$ cat src/rtl/d_branch_sched_if.sv
// Decode-stage control-transfer bus between the pipeline D stage and the branch scheduler.
// The master is the pipeline side; the slave is the scheduler.
interface d_branch_sched_if;
  logic        D_valid;
  logic [2:0]  D_br_type;
  logic [31:0] D_PC;
  logic [15:0] D_imm16;
  logic [25:0] D_index;
  logic [31:0] D_RD1;
  logic [31:0] D_RD2;
  logic        D_rs_ready;
  logic        D_rt_ready;
  logic        D_hold;
  logic        D_stall;
  logic [1:0]  D_npc_sel;
  logic [31:0] D_npc;
  logic        D_taken;
  logic        D_link_we;
  logic        D_err;

  modport master (
    output D_valid, D_br_type, D_PC, D_imm16, D_index, D_RD1, D_RD2,
           D_rs_ready, D_rt_ready, D_hold,
    input  D_stall, D_npc_sel, D_npc, D_taken, D_link_we, D_err
  );

  modport slave (
    input  D_valid, D_br_type, D_PC, D_imm16, D_index, D_RD1, D_RD2,
           D_rs_ready, D_rt_ready, D_hold,
    output D_stall, D_npc_sel, D_npc, D_taken, D_link_we, D_err
  );
endinterface

$ cat src/rtl/d_branch_sched.sv
// Decode-stage branch/jump scheduler: waits for forwarded operands, resolves the
// transfer, latches the decision while D is frozen, and counts taken/stall events.
module d_branch_sched #(
  parameter int WAIT_LIMIT = 3,
  parameter int CNT_W      = 16
) (
  input  logic             clk,
  input  logic             reset,
  d_branch_sched_if.slave  bus,
  output logic [CNT_W-1:0] taken_cnt,
  output logic [CNT_W-1:0] stall_cnt
);

  localparam int WCW = $clog2(WAIT_LIMIT + 2);
  localparam logic [WCW-1:0] WAIT_SAT = WCW'(WAIT_LIMIT + 1);

  localparam logic [2:0] BR_BEQ = 3'b001;
  localparam logic [2:0] BR_BNE = 3'b010;
  localparam logic [2:0] BR_BPJ = 3'b011;
  localparam logic [2:0] BR_JAL = 3'b100;
  localparam logic [2:0] BR_JR  = 3'b101;

  localparam logic [1:0] NPC_SEQ = 2'b00;
  localparam logic [1:0] NPC_BR  = 2'b01;
  localparam logic [1:0] NPC_J   = 2'b10;
  localparam logic [1:0] NPC_REG = 2'b11;

  typedef enum logic [1:0] {IDLE, WAIT, HELD} state_e;

  state_e           state_q, state_d;
  logic [WCW-1:0]   wait_cnt_q, wait_cnt_d;
  logic             err_q, err_d;
  logic [1:0]       held_sel_q, held_sel_d;
  logic [31:0]      held_npc_q, held_npc_d;
  logic             held_taken_q, held_taken_d;
  logic             held_link_q, held_link_d;
  logic [CNT_W-1:0] taken_cnt_q, taken_cnt_d;
  logic [CNT_W-1:0] stall_cnt_q, stall_cnt_d;

  logic [31:0] pc_plus4, br_target, j_target;
  logic        is_xfer, need_rs, need_rt, ready, cond;
  logic [1:0]  live_sel;
  logic [31:0] live_npc;
  logic        live_link;

  logic        stall_o, taken_o, link_o, resolve;
  logic [1:0]  sel_o;
  logic [31:0] npc_o;

  // Live decision for whatever instruction currently sits in D.
  always_comb begin
    pc_plus4  = bus.D_PC + 32'd4;
    br_target = pc_plus4 + {{14{bus.D_imm16[15]}}, bus.D_imm16, 2'b00};
    j_target  = {bus.D_PC[31:28], bus.D_index, 2'b00};
    is_xfer   = 1'b0;
    need_rs   = 1'b0;
    need_rt   = 1'b0;
    cond      = 1'b0;
    live_sel  = NPC_SEQ;
    live_link = 1'b0;
    case (bus.D_br_type)
      BR_BEQ: begin
        is_xfer = 1'b1; need_rs = 1'b1; need_rt = 1'b1;
        cond    = (bus.D_RD1 == bus.D_RD2);
        if (cond) live_sel = NPC_BR;
      end
      BR_BNE: begin
        is_xfer = 1'b1; need_rs = 1'b1; need_rt = 1'b1;
        cond    = (bus.D_RD1 != bus.D_RD2);
        if (cond) live_sel = NPC_BR;
      end
      BR_BPJ: begin
        is_xfer = 1'b1; need_rs = 1'b1;
        cond    = ~(^bus.D_RD1);
        if (cond) live_sel = NPC_BR;
        live_link = cond;
      end
      BR_JAL: begin
        is_xfer = 1'b1; cond = 1'b1; live_sel = NPC_J; live_link = 1'b1;
      end
      BR_JR: begin
        is_xfer = 1'b1; need_rs = 1'b1; cond = 1'b1; live_sel = NPC_REG;
      end
      default: ;
    endcase
    is_xfer = is_xfer & bus.D_valid;
    ready   = (~need_rs | bus.D_rs_ready) & (~need_rt | bus.D_rt_ready);
    case (live_sel)
      NPC_BR:  live_npc = br_target;
      NPC_J:   live_npc = j_target;
      NPC_REG: live_npc = bus.D_RD1;
      default: live_npc = pc_plus4;
    endcase
  end

  // Next-state and output selection; reset forces the quiet output set.
  always_comb begin
    state_d      = state_q;
    wait_cnt_d   = '0;
    err_d        = err_q;
    held_sel_d   = held_sel_q;
    held_npc_d   = held_npc_q;
    held_taken_d = held_taken_q;
    held_link_d  = held_link_q;
    stall_o      = 1'b0;
    sel_o        = NPC_SEQ;
    npc_o        = pc_plus4;
    taken_o      = 1'b0;
    link_o       = 1'b0;
    resolve      = 1'b0;
    unique case (state_q)
      IDLE, WAIT: begin
        state_d = IDLE;
        if (is_xfer) begin
          if (!ready) begin
            stall_o    = 1'b1;
            state_d    = WAIT;
            wait_cnt_d = (wait_cnt_q == WAIT_SAT) ? WAIT_SAT : wait_cnt_q + WCW'(1);
          end else begin
            resolve = 1'b1;
            sel_o   = live_sel;
            npc_o   = live_npc;
            taken_o = cond;
            link_o  = live_link;
            if (bus.D_hold) begin
              state_d      = HELD;
              held_sel_d   = live_sel;
              held_npc_d   = live_npc;
              held_taken_d = cond;
              held_link_d  = live_link;
            end
          end
        end
      end
      HELD: begin
        if (bus.D_valid) begin
          sel_o   = held_sel_q;
          npc_o   = held_npc_q;
          taken_o = held_taken_q;
          link_o  = held_link_q;
          if (!bus.D_hold) state_d = IDLE;
        end else begin
          state_d = IDLE;
        end
      end
      default: state_d = IDLE;
    endcase
    if (wait_cnt_d > WCW'(WAIT_LIMIT)) err_d = 1'b1;
    if (reset) begin
      stall_o = 1'b0;
      sel_o   = NPC_SEQ;
      npc_o   = pc_plus4;
      taken_o = 1'b0;
      link_o  = 1'b0;
      resolve = 1'b0;
    end
    taken_cnt_d = taken_cnt_q;
    if (resolve && cond && (taken_cnt_q != '1)) taken_cnt_d = taken_cnt_q + CNT_W'(1);
    stall_cnt_d = stall_cnt_q;
    if (stall_o && (stall_cnt_q != '1)) stall_cnt_d = stall_cnt_q + CNT_W'(1);
  end

  always_ff @(posedge clk) begin
    if (reset) begin
      state_q      <= IDLE;
      wait_cnt_q   <= '0;
      err_q        <= 1'b0;
      held_sel_q   <= NPC_SEQ;
      held_npc_q   <= '0;
      held_taken_q <= 1'b0;
      held_link_q  <= 1'b0;
      taken_cnt_q  <= '0;
      stall_cnt_q  <= '0;
    end else begin
      state_q      <= state_d;
      wait_cnt_q   <= wait_cnt_d;
      err_q        <= err_d;
      held_sel_q   <= held_sel_d;
      held_npc_q   <= held_npc_d;
      held_taken_q <= held_taken_d;
      held_link_q  <= held_link_d;
      taken_cnt_q  <= taken_cnt_d;
      stall_cnt_q  <= stall_cnt_d;
    end
  end

  assign bus.D_stall   = stall_o;
  assign bus.D_npc_sel = sel_o;
  assign bus.D_npc     = npc_o;
  assign bus.D_taken   = taken_o;
  assign bus.D_link_we = link_o;
  assign bus.D_err     = err_q;
  assign taken_cnt     = taken_cnt_q;
  assign stall_cnt     = stall_cnt_q;

endmodule

$ cat src/flat_wrapper.sv
// flat-port wrapper written by rule: the top's interface ports become plain ports
module d_branch_sched_flat 
#(
  parameter int WAIT_LIMIT = 3,
  parameter int CNT_W      = 16
)
  (clk, reset, taken_cnt, stall_cnt, bus_D_valid, bus_D_br_type, bus_D_PC, bus_D_imm16, bus_D_index, bus_D_RD1, bus_D_RD2, bus_D_rs_ready, bus_D_rt_ready, bus_D_hold, bus_D_stall, bus_D_npc_sel, bus_D_npc, bus_D_taken, bus_D_link_we, bus_D_err);
  d_branch_sched_if bus_i ();
  input  logic clk;
  input  logic reset;
  output logic [CNT_W-1:0] taken_cnt;
  output logic [CNT_W-1:0] stall_cnt;
  input wire logic [$bits(bus_i.D_valid)-1:0] bus_D_valid;
  input wire logic [$bits(bus_i.D_br_type)-1:0] bus_D_br_type;
  input wire logic [$bits(bus_i.D_PC)-1:0] bus_D_PC;
  input wire logic [$bits(bus_i.D_imm16)-1:0] bus_D_imm16;
  input wire logic [$bits(bus_i.D_index)-1:0] bus_D_index;
  input wire logic [$bits(bus_i.D_RD1)-1:0] bus_D_RD1;
  input wire logic [$bits(bus_i.D_RD2)-1:0] bus_D_RD2;
  input wire logic [$bits(bus_i.D_rs_ready)-1:0] bus_D_rs_ready;
  input wire logic [$bits(bus_i.D_rt_ready)-1:0] bus_D_rt_ready;
  input wire logic [$bits(bus_i.D_hold)-1:0] bus_D_hold;
  output wire logic [$bits(bus_i.D_stall)-1:0] bus_D_stall;
  output wire logic [$bits(bus_i.D_npc_sel)-1:0] bus_D_npc_sel;
  output wire logic [$bits(bus_i.D_npc)-1:0] bus_D_npc;
  output wire logic [$bits(bus_i.D_taken)-1:0] bus_D_taken;
  output wire logic [$bits(bus_i.D_link_we)-1:0] bus_D_link_we;
  output wire logic [$bits(bus_i.D_err)-1:0] bus_D_err;
  assign bus_i.D_valid = bus_D_valid;
  assign bus_i.D_br_type = bus_D_br_type;
  assign bus_i.D_PC = bus_D_PC;
  assign bus_i.D_imm16 = bus_D_imm16;
  assign bus_i.D_index = bus_D_index;
  assign bus_i.D_RD1 = bus_D_RD1;
  assign bus_i.D_RD2 = bus_D_RD2;
  assign bus_i.D_rs_ready = bus_D_rs_ready;
  assign bus_i.D_rt_ready = bus_D_rt_ready;
  assign bus_i.D_hold = bus_D_hold;
  assign bus_D_stall = bus_i.D_stall;
  assign bus_D_npc_sel = bus_i.D_npc_sel;
  assign bus_D_npc = bus_i.D_npc;
  assign bus_D_taken = bus_i.D_taken;
  assign bus_D_link_we = bus_i.D_link_we;
  assign bus_D_err = bus_i.D_err;
  d_branch_sched #(.WAIT_LIMIT(WAIT_LIMIT), .CNT_W(CNT_W)) u_core (.clk(clk), .reset(reset), .bus(bus_i), .taken_cnt(taken_cnt), .stall_cnt(stall_cnt));
endmodule
$ cat config.mk
export PLATFORM = ihp-sg13g2
export DESIGN_NAME = d_branch_sched_flat
export DESIGN_NICKNAME = d
export VERILOG_FILES = /design/src/rtl/d_branch_sched_if.sv /design/src/rtl/d_branch_sched.sv /design/src/flat_wrapper.sv
export SDC_FILE = /design/constraint.sdc
export NUM_CORES = 1
export LEC_CHECK = 0
export BUFFER_PORTS_ARGS = -buffer_cell sg13g2_buf_2
export CAP_MARGIN = 25
export CORE_MARGIN = 17
export CORE_UTILIZATION = 40
export CTS_CLUSTER_DIAMETER = 80
export DETAILED_ROUTE_END_ITERATION = 8
export GPL_ROUTABILITY_DRIVEN = 0
export PLACE_DENSITY_LB_ADDON = 0.12
export SLEW_MARGIN = 15
export SYNTH_ARGS = -nofsm -noshare
export SYNTH_HDL_FRONTEND = slang
export SYNTH_SLANG_ARGS = --single-unit
export TNS_END_PERCENT = 1
$ cat constraint.sdc
create_clock -name clk -period 3.9 [get_ports clk]
set_input_delay 0.39 -clock clk [delete_from_list [all_inputs] [get_ports clk]]
set_output_delay 0.39 -clock clk [all_outputs]
set_load 0.005 [all_outputs]
======== After elaboration in Yosys (flattened, before gate mapping) ========
Cells that the tools add are included.
word-level totals
  flip-flop bits (word level) ............. 74
  input bits .............................. 147
  output and inout bits ................... 70
  word-level logic and storage cells ...... 97
cells by class
  add/sub/neg operators ................... 5
  $lt $le $gt $ge ......................... 1
  equal/unequal tests ..................... 16
  muxes and demuxes ....................... 48
  bitwise logic cells ..................... 7
  reductions and logical operators ........ 11
operators by type and width
  cell                                                                    count
  32-bit 2-to-1 mux                                                       4
  32-bit one-hot mux with 3 select lines                                  1
  32-bit one-hot mux with 2 select lines                                  1
  16-bit by 1-bit adder with 16-bit output (second input constant)        2
  32-bit by 3-bit adder with 32-bit output (second input constant)        1
  32-bit adder                                                            1
  32-bit equality test                                                    1
  16-bit != test (second input constant)                                  2
  32-bit != test                                                          1
  32-bit parity                                                           1
  1-bit 2-to-1 mux                                                        22
  2-bit 2-to-1 mux                                                        9
  3-bit 2-to-1 mux                                                        4
  2-bit one-hot mux with 5 select lines                                   1
  3-bit equality test (second input constant)                             3
  2-bit one-hot mux with 2 select lines                                   2
  2-bit equality test (second input constant)                             3
  3-bit by 2-bit equality test with 1-bit output (second input constant)  2
  1-bit one-hot mux with 2 select lines                                   3
  2-bit OR reduction                                                      3
  5-bit OR reduction                                                      1
  2-bit by 1-bit equality test with 1-bit output (second input constant)  2
  1-bit one-hot mux with 4 select lines                                   1
  4-bit AND reduction                                                     1
  other kinds (10)                                                        16

======== Depth between registers and ports, before layout ========
Gate-level depths: netlist of run 1.
  depth in word-level cells ............... 12
  gate-level depth with buffers ........... 17
  depth with buffers taken out ............ 12

======== Worst setup path before layout of run 1 ========
No wires, ideal clock.
  kind .................................... input port to output port
  start point ............................. input port bus_D_PC[9]
  end point ............................... output port bus_D_npc[29]
  arrival ................................. 2.324 ns
  required time ........................... 3.510 ns
  slack ................................... 1.186 ns
  stages .................................. 17
  buffers on the path ..................... 5
  cells stage by stage .................... buf_2 and4_1 buf_2 and4_1 buf_1 xnor2_1 a21o_1 nor4_1 a221oi_1 buf_4 o21ai_1 buf_4 and4_1 nand3_1 nand2_1 a21o_1 a22oi_1
between the ends
  cells in the longest elaborated chain, start to end .. 7
  elaborated cells on any way between the ends .. 8
  classes of those cells .................. add/sub: 2; mux: 6
ends and longest elaborated chain
  what                                        RTL line               source
  start, declared                             flat_wrapper.sv:15     input wire logic [$bits(bus_i.D_PC)-1:0] bus_D_PC;
  32-bit by 3-bit adder with 32-bit output *  d_branch_sched.sv:52   pc_plus4 = bus.D_PC + 32'd4;
  32-bit adder                                d_branch_sched.sv:53   br_target = pc_plus4 + {{14{bus.D_imm16[15]}}, bus.D_imm16, 2'b00};
  32-bit one-hot mux with 3 select lines      d_branch_sched.sv:88   case (live_sel)
  32-bit 2-to-1 mux                           d_branch_sched.sv:115  if (!ready) begin
  32-bit 2-to-1 mux                           d_branch_sched.sv:114  if (is_xfer) begin
  32-bit one-hot mux with 2 select lines      d_branch_sched.sv:111  unique case (state_q)
  32-bit 2-to-1 mux *                         d_branch_sched.sv:149  if (reset) begin
  end, declared                               flat_wrapper.sv:25     output wire logic [$bits(bus_i.D_npc)-1:0] bus_D_npc;
Every way passes the cells marked *; elsewhere a longest branch is shown, timed or not.

======== Final worst setup path of run 1 ========
  start point ............................. input port bus_D_PC[9]
  end point ............................... output port bus_D_npc[23]
Same word-level chain as after synthesis.

==> flow_summary.yaml, run 1 <==
run_status:
  status: "finished, violations left"
  violations: "fanout limit"
global_routing:
  globalRoute.totalOverflow: 0
  antenna_found_initial: 0
  grt_pass1_vias: 9428
  grt_max_degree: 17
  grt_pass1_wl_mm: 66.99
  grtUsageTotal: 0.1121
cts:
  tritoncts: "built"
  cts.sinks: 74
  htree_levels: 4
  clock_tree.buffer_depth: 2
  cts_resized: 0
  cts-root-buf: "buf_8"
  clk_latency_ns: 0.31
  cts-hold-fix-buffers: 0
  cts_setup_buffers: 0
  numCtsBuffers: 17
  path_clk_slew_ns: 0.03
setup_path:
  critical_path_class: "primary input to output pin"
  worstPathMaxFanout: 8
  crit_start: "bus_D_PC[9]"
  path_depth: 16
  cpMaxStageDelayCell: "nor4_1"
  reg2regPathDepth: 8
  cp_data_required_time_ns: 3.51
  cp_num_buf_inv: 4
  max_stage_delay_ns: 0.42
  endpoint_kind: "output pin"
  rr_startpoint: "u_core.state_q[1]"
  path_cells: "buf_2 > buf_1 > nand2_1 > nor4_1 > xnor2_1 > a22oi_1 > a21oi_1 > a221oi_1 > o21ai_1 > buf_1 > o21ai_1 > nand4_1 > nor2_2 > o21ai_1 > a21o_1 > buf_2"
  cp-endpoint: "bus_D_npc[23]"
  cpMostUsedCell: "o21ai_1"
  worst-r2r-setup-slack_ns: 1.78
  critical_path.top_delay_family: "compound AO/OA/AOI/OAI gates"
  r2r_end: "u_core.taken_cnt[12]"
  cp-start-kind: "primary input"
  worst_ep_arrival_time_ns: 3.10
power:
  powerDensity_mw_per_mm2: 142.5
  p_leak_uw: 1.272
  clkPwrFrac: 0.347
  p_int_uw: 1921
  pwr-share-comb: 0.245
  power_frac_seq: 0.408
  p_sw_uw: 671.8
  switching_share: 0.2590
  vdd_drop_max_uv: 4094
drt:
  drt_iter0_drc: 674
  drc_errors: 0
  viasPerCell: 6.251
  drtAntennaViolNets: 0
  wire_per_inst_microns: 29.62
  dr.pass1.iters: 5
  routed_wl_mm: 45.02
  vias: 9501
die:
  taps: 0
  core_sq_mm: 0.03757
  die_h_microns: 229.3
  ios: 217
  num_rows: 51
  die_w_microns: 229.3
  initial_core_util: 0.4060
  die-area_sq_mm: 0.05257
yosys:
  syn_area_per_cell_sq_um: 12.46
  synth.distinct_cells: 37
  yosys.area.top_type: "dfrbpq_1"
  ys_ff_latch: 74
  yosys-top-cells-area: "dfrbpq_1 24%, xnor2_1 13%, nor2_1 6.9%"
  synth_area_sq_mm: 0.01525
  postSynthCellCount: 1224
  synth_most_common_cell: "nor2_1"
  yosys_most_used_dff: "dfrbpq_1"
  synth_top_area_frac: 0.2377
  ys.warnings.count: 1
  ys_seq_area_frac: 0.2377
  synthTopCellsByCount: "144 x nor2_1, 132 x xnor2_1, 109 x nand2_1"
sta:
  finalHoldViolCount: 0
  fmax_ghz: 0.2865
  maxSlewHeadroom: 0.7950
  slew_violations: 0
  skew_ns: 0.02353
  tns_ns: 0
  worst_slew_pin_slew_ns: 0.5139
  post-route-period-util: 0.8949
  rsz0062_at_grt: "no"
  setup_viol: 0
  period_needed_ns: 3.490
  drv_fanout: 1
placed_design:
  numPortBuffers: 216
  place_area_sq_mm: 0.01742
  hpwl_mm: 37.66
min_path:
  hold_depth: 1
  hp-class: "flip-flop to flip-flop"
layout:
  area_delta_synth_final_pct: 19.33
  nFillCells: 2409
  diodes: 0
  nets: 1663
  design_area_sq_mm: 0.01820
  drive_gt1_frac: 0.1599
flow_run:
  drv_cap: 0
## how the worst min path moves through the flow
| stage | from | end |
|---|---|---|
| 2_1_floorplan | u_core.wait_cnt_q[0] | u_core.wait_cnt_q[0] |
| 3_5_place_dp | u_core.wait_cnt_q[0] | u_core.wait_cnt_q[0] |
| 3_3_place_gp | u_core.wait_cnt_q[0] | u_core.wait_cnt_q[0] |
| 4_1_cts | bus_D_hold | u_core.state_q[1] |
| 5_1_grt | bus_D_hold | u_core.state_q[1] |
| 6_report | u_core.wait_cnt_q[0] | u_core.wait_cnt_q[0] |
## power by group through the flow
stage	registers, uW	clock network (uW)	logic [uW]
finish	1060	900	635
global route	1060	957	702
CTS	1060	915	632
detailed placement	1070	0	629
global placement	1070	0	629
floorplan	1070	0	407
## worst register-to-register path, stage delays in order (launching register included)
cell and delay [ns]:
dfrbpq_1 0.22, inv_1 0.11, nand2b_1 0.31, nor4_1 0.45, nand4_1 0.40, nor2_1 0.22
nand3_1 0.13, xor2_1 0.12, nor2_1 0.05
## layout make-up
class                           count  area [sq um]  area share
Multi-Input combinational cell    999         10410      0.5722
Clock inverter                      6         32.66    0.001794
Clock buffer                       17         749.3     0.04117
Inverter                           49         266.7     0.01465
Sequential cell                    74          3625      0.1992
Timing Repair Buffer              301          2576      0.1415
Tie cell                           74         537.1     0.02951
## registers in the layout, summed over array words and instances, names as in the netlist
| signal | count |
|---|---|
| u_core.taken_cnt | 16 |
| u_core.held_npc_q | 32 |
| u_core.stall_cnt | 16 |
| u_core.held_link_q | 1 |
| u_core.wait_cnt_q | 3 |
| u_core.bus.D_err | 1 |
| u_core.state_q | 2 |
| u_core.held_taken_q | 1 |
| u_core.held_sel_q | 2 |
## through the flow
step,std cells,util,hold slack (ns),setup slack [ns],total power (uW)
3_5_place_dp,1497,0.4637,0.2813,0.4408,1697
5_1_grt,1520,0.4845,0.3026,0.1584,2717
2_1_floorplan,1297,-,0.2610,1.186,1473
4_1_cts,1520,0.4845,0.2728,0.4389,2606
3_3_place_gp,1497,0.4637,0.2762,0.5166,1697
6_report,1520,0.4845,0.2842,0.4099,2594
## per-layer routing
metal	vias to the layer above	track usage	share of wire	wire, microns
Metal5	-	0	0.00042	19
Metal3	277	0.1790	0.45	20070
Metal1	4824	-	-	-
Metal4	2	0.003734	0.045	2031
Metal2	4398	0.2757	0.51	22900
## logic make-up (layout without fill, tap and decap cells)
kind of cell / count (synthesis) / after routing / synth area share
buf+inv: 150 / 373 / 0.07911
xor+xnor: 165 / 165 / 0.1570
simple gates: 503 / 503 / 0.2887
other cells: 1 / 74 / 0.0004759
flops: 74 / 74 / 0.2377
compound gates: 303 / 303 / 0.2037
mux: 28 / 28 / 0.03331
## cells in the final DEF, fill, tap and decap left out, types with 35 or more instances in the layout
| master | Yosys | routed |
|---|---|---|
| buf_2 | 10 | 216 |
| nor2_1 | 144 | 144 |
| xnor2_1 | 132 | 132 |
| nand2_1 | 109 | 109 |
| o21ai_1 | 104 | 104 |
| a21oi_1 | 89 | 89 |
| buf_1 | 78 | 85 |
| dfrbpq_1 | 74 | 74 |
| tiehi | 1 | 74 |
| inv_1 | 49 | 55 |
| a22oi_1 | 55 | 55 |
| nor3_1 | 50 | 50 |
| nand3_1 | 37 | 37 |
| and2_1 | 35 | 35 |
Power figures use the tool's default switching activity.
==> run 2, diff against run 1 <==
Settings changed: BUFFER_PORTS_ARGS -buffer_cell sg13g2_buf_2 to unset, DONT_BUFFER_PORTS set to 1.
==> run 2 against run 1 <==
  * The flow still finishes with violations (fanout limit)
  * Global-route usage down 0.26 points
  * Clock power about the same
  * Clock-buffer cell count unchanged
  * Critical path type unchanged
  * Highest routed layer unchanged
==> flow_summary.yaml, run 2 (synthesized netlist as in run 1, its figures left out) <==
run_status:
  status: "finished, violations left"
  violations: "fanout limit"
sta:
  finalHoldViolCount: 0
  drv_fanout: 1
  setup_viol: 0
  maxSlewHeadroom: 0.7549
  fmax_ghz: 0.3031
  rsz0062_at_grt: "no"
  skew_ns: 0.003352
  period_needed_ns: 3.299
  post-route-period-util: 0.8458
  worst_slew_pin_slew_ns: 0.6146
  tns_ns: 0
  slew_violations: 0
drt:
  drt_iter0_drc: 754
  wire_per_inst_microns: 34.65
  wl_metal4_mm: 1.804
  routed_wl_mm: 44.25
  wl_metal2_mm: 22.52
  vias: 8807
  drc_errors: 0
  dr.pass1.iters: 5
  viasPerCell: 6.897
  route.metal3.wl_mm: 19.92
  drtAntennaViolNets: 0
die:
  die_w_microns: 229.3
  die_h_microns: 229.3
  ios: 217
  num_rows: 51
  initial_core_util: 0.4060
  core_sq_mm: 0.03757
  die-area_sq_mm: 0.05257
  taps: 0
layout:
  final_common_cell: "nor2_1"
  nets: 1420
  diodes: 0
  layout_common_cells: "144 x nor2_1, 132 x xnor2_1, 109 x nand2_1, 104 x o21ai_1, 89 x a21oi_1"
  largest_reg_flops: 32
  drive_gt1_frac: 0.02193
  largest-register: "u_core.held_npc_q"
  layout.cells.non_filler: 1277
  area_delta_synth_final_pct: 5.210
  postLayoutCoreUtil: 0.4272
  nFillCells: 2462
setup_path:
  cp_data_required_time_ns: 3.51
  cp_num_buf_inv: 2
  endpoint_kind: "output pin"
  cp-start-kind: "primary input"
  critical_path.top_delay_family: "compound AO/OA/AOI/OAI gates"
  worst_ep_arrival_time_ns: 2.91
  worstPathMaxFanout: 8
  path_cells: "nand3_1 > buf_1 > nor2_1 > xor2_1 > nor3_1 > a22oi_1 > a221oi_1 > o21ai_1 > buf_1 > o21ai_1 > nand4_1 > nor2_2 > o21ai_1 > a21o_1"
  max_stage_delay_ns: 0.45
  critical_path_class: "primary input to output pin"
  cpMostUsedCell: "o21ai_1"
  cpMaxStageDelayCell: "a221oi_1"
placed_design:
  hpwl_mm: 36.35
  numPortBuffers: 0
  placed_cells: 1254
global_routing:
  grt_pass1_wl_mm: 64.58
  grtUsageTotal: 0.1095
  grt_pass1_vias: 8542
  grt_max_degree: 91
  antenna_found_initial: 0
  globalRoute.totalOverflow: 0
cts:
  cts_resized: 0
  tritoncts: "built"
  cts-root-buf: "buf_8"
  path_clk_slew_ns: 0.03
  cts_setup_buffers: 0
  cts.sinks: 74
  cts-hold-fix-buffers: 0
  clock_tree.buffer_depth: 2
  numCtsBuffers: 17
  htree_levels: 4
  clk_latency_ns: 0.30
power:
  vdd_drop_max_uv: 4596
  p_leak_uw: 1.383
  powerDensity_mw_per_mm2: 153.8
  power.total_uw: 2469
min_path:
  hp-class: "primary input to flip-flop"
flow_run:
  drv_cap: 0
[run 2: cell count changes in the layout (fill, tap and decap cells not counted)]
| cell | before | now |
|---|---|---|
| buf_2 | 216 | 1 |
| buf_1 | 85 | 57 |
[run 2: worst reg2reg max path, stage delays in order, from the launching register on]
cell	delay [ns]
dfrbpq_1	0.23
inv_1	0.12
nand2b_1	0.29
buf_1	0.24
nor2_1	0.33
buf_1	0.22
buf_1	0.22
nand2_1	0.10
a21oi_1	0.08
nor2_1	0.05
[run 2: stage by stage]
| stage | cell area (sq um) | hold slack, ns | setup WS [ns] |
|---|---|---|---|
| 6_report | 16050 | 0.1537 | 0.6012 |
| 5_1_grt | 16050 | 0.1472 | 0.3222 |
| 3_5_place_dp | 15270 | 0.2810 | 0.6292 |
| 2_1_floorplan | 15780 | 0.2610 | 1.186 |
| 3_3_place_gp | 15270 | 0.2767 | 0.6409 |
| 4_1_cts | 16050 | 0.1525 | 0.6191 |
[run 2: path summary, 6_finish.rpt]
kind                                            from                    end  slack, ns  depth (start not counted)
worst max register to register     u_core.state_q[1]  u_core.held_npc_q[19]       1.91                          9
worst min register to register  u_core.wait_cnt_q[0]   u_core.wait_cnt_q[0]       0.29                          1
worst max-delay path                     bus_D_PC[4]          bus_D_npc[23]       0.60                         14
worst min-delay path                           reset   u_core.stall_cnt[11]       0.15                          1
[run 2: final cells by class]
type                    instances  area, sq um  area share
tie cells                      74        537.1     0.03347
flip-flops and latches         74         3625      0.2259
multi-input cells             999        10410      0.6490
repair buffers                 58        422.8     0.02634
clock inverters                 6        32.66    0.002035
clock buffers                  17        749.3     0.04669
inverters                      49        266.7     0.01662
[run 2: per-layer routing]
metal   global-route usage  share of wire  up-vias
Metal1                   -              -     4340
Metal2              0.2682           0.51     4199
Metal3              0.1772           0.45      264
Metal4            0.001743          0.041        4
Metal5                   0        0.00020        -
[run 2: power breakdown]
group | internal (uW) | switching [uW]
registers | 1050 | 7.22
logic | 192 | 315
clock network | 618 | 284
total | 1860 | 606
==> run 3, diff against run 2 <==
Clock period 3.9 ns to 3 ns, I/O delays scaled along.
==> run 3 against run 2 <==
  * Die area unchanged
  * Sequential cell count did not move
  * Clock skew up 0.00072 ns
  * The flow still finishes with violations (fanout limit)
  * Cell count is 3.9% higher
  * Worst hold slack got worse by 0.079 ns
  * Setup slack worse by 0.47 ns
==> flow_summary.yaml, run 3 (synthesized netlist as in run 1, its figures left out) <==
layout:
  largest_reg_flops: 32
  area_delta_synth_final_pct: 8.017
  drive_gt1_frac: 0.03316
  layout_common_cells: "144 x nor2_1, 132 x xnor2_1, 109 x nand2_1, 104 x o21ai_1, 94 x buf_1"
  final_common_cell: "nor2_1"
  design_area_sq_mm: 0.01648
  nFillCells: 2446
  nets: 1470
  largest-register: "u_core.held_npc_q"
  diodes: 0
  postLayoutCoreUtil: 0.4386
  layout.cells.non_filler: 1327
setup_path:
  endpoint_kind: "output pin"
  r2r_end: "u_core.stall_cnt[13]"
  path_cells: "nand3_1 > nor4_1 > buf_1 > mux2_1 > nor4_1 > a221oi_1 > o21ai_1 > and4_1 > nand3_1 > nand2_1 > o21ai_1 > a22oi_1 > buf_4"
  worst_ep_arrival_time_ns: 2.57
  max_stage_delay_ns: 0.28
  critical_path.top_delay_family: "simple AND/OR/NAND/NOR gates"
  reg2regPathDepth: 9
  worstPathMaxFanout: 8
  crit_start: "bus_D_PC[3]"
  critical_path_class: "primary input to output pin"
  cp-start-kind: "primary input"
  cpMaxStageDelayCell: "o21ai_1"
  worst-r2r-setup-slack_ns: 1.10
  rr_startpoint: "u_core.state_q[1]"
  cp_data_required_time_ns: 2.70
  cp_num_buf_inv: 2
cts:
  cts-hold-fix-buffers: 0
  clk_latency_ns: 0.30
  cts.sinks: 74
  cts-root-buf: "buf_8"
  numCtsBuffers: 17
  htree_levels: 4
  path_clk_slew_ns: 0.03
  tritoncts: "built"
  clock_tree.buffer_depth: 2
placed_design:
  place_area_sq_mm: 0.01564
  numPortBuffers: 0
  placed_cells: 1300
  hpwl_mm: 36.86
die:
  taps: 0
  core_sq_mm: 0.03757
  initial_core_util: 0.4060
  die-area_sq_mm: 0.05257
  ios: 217
  num_rows: 51
  die_w_microns: 229.3
  die_h_microns: 229.3
min_path:
  hold_depth: 1
  hp-class: "primary input to flip-flop"
  worstHoldStart: "reset"
  worstHoldEndpoint: "u_core.held_npc_q[5]"
global_routing:
  grt_pass1_wl_mm: 65.61
  grtUsageTotal: 0.1110
  globalRoute.totalOverflow: 0
  grt_pass1_vias: 8693
  antenna_found_initial: 0
  grt_max_degree: 91
drt:
  viasPerCell: 6.678
  drt_iter0_drc: 782
  drc_errors: 0
  wl_metal4_mm: 1.696
  wl_metal2_mm: 22.90
  vias: 8862
  wire_per_inst_microns: 33.49
  drtAntennaViolNets: 0
  route.metal3.wl_mm: 19.84
  dr.pass1.iters: 5
  routed_wl_mm: 44.44
sta:
  rsz0062_at_grt: "yes"
  finalHoldViolCount: 0
  skew_ns: 0.004075
  maxSlewHeadroom: 0.7437
  drv_fanout: 1
  post-route-period-util: 0.9571
  timing.hold.ws_ns: 0.07437
  slew_violations: 0
  worst_slew_pin_slew_ns: 0.6426
  period_needed_ns: 2.871
  setup_viol: 0
  fmax_ghz: 0.3483
flow_run:
  drv_cap: 0
power:
  power.total_uw: 3233
  p_leak_uw: 1.363
  vdd_drop_max_uv: 10430
  powerDensity_mw_per_mm2: 196.2
run_status:
  violations: "fanout limit"
  status: "finished, violations left"
[run 3: through the flow]
stage	TNS (ns)	setup slack, ns
CTS	0	0.03436
global placement	0	0.05244
detailed placement	0	0.03715
finish	0	0.1288
global route	-0.1721	-0.04783
floorplan	0	0.4664
[run 3: final cells by class]
type                            instances  area, sq um  area share
Clock inverter                          6        32.66    0.001982
Sequential cell                        74         3625      0.2200
Multi-Input combinational cell        999        10430      0.6333
Tie cell                               74        537.1     0.03260
Inverter                               49        266.7     0.01619
Timing Repair Buffer                  108        831.0     0.05043
Clock buffer                           17        749.3     0.04548
[run 3: worst max path at each step]
stage | endpoint | slack (ns) | cells past startpoint
final | bus_D_npc[29] | 0.13 | 13
after global routing | bus_D_npc[29] | -0.05 | 14
after CTS | bus_D_npc[28] | 0.03 | 15
after detailed placement | bus_D_npc[28] | 0.04 | 15
after global placement | bus_D_npc[28] | 0.05 | 15
after floorplan | bus_D_npc[29] | 0.47 | 17
[run 3: report_power, final]
part / switching [uW] / internal (uW)
sequential: 9.24 / 1370
combinational: 421 / 271
clock: 360 / 803
total: 791 / 2440
[run 3: repair_timing]
| item | 4_1_cts | 5_1_grt |
|---|---|---|
| resized for setup | 0 | 3 |
| endpoints found under the setup margin | 0 | 12 |
| setup buffers | 0 | 4 |
[run 3: per-layer routing]
layer,up-vias,track usage,share of wire
Metal1,4445,-,-
Metal2,4152,0.2749,0.52
Metal5,-,0,0
Metal3,265,0.1782,0.45
Metal4,0,0.0005809,0.038
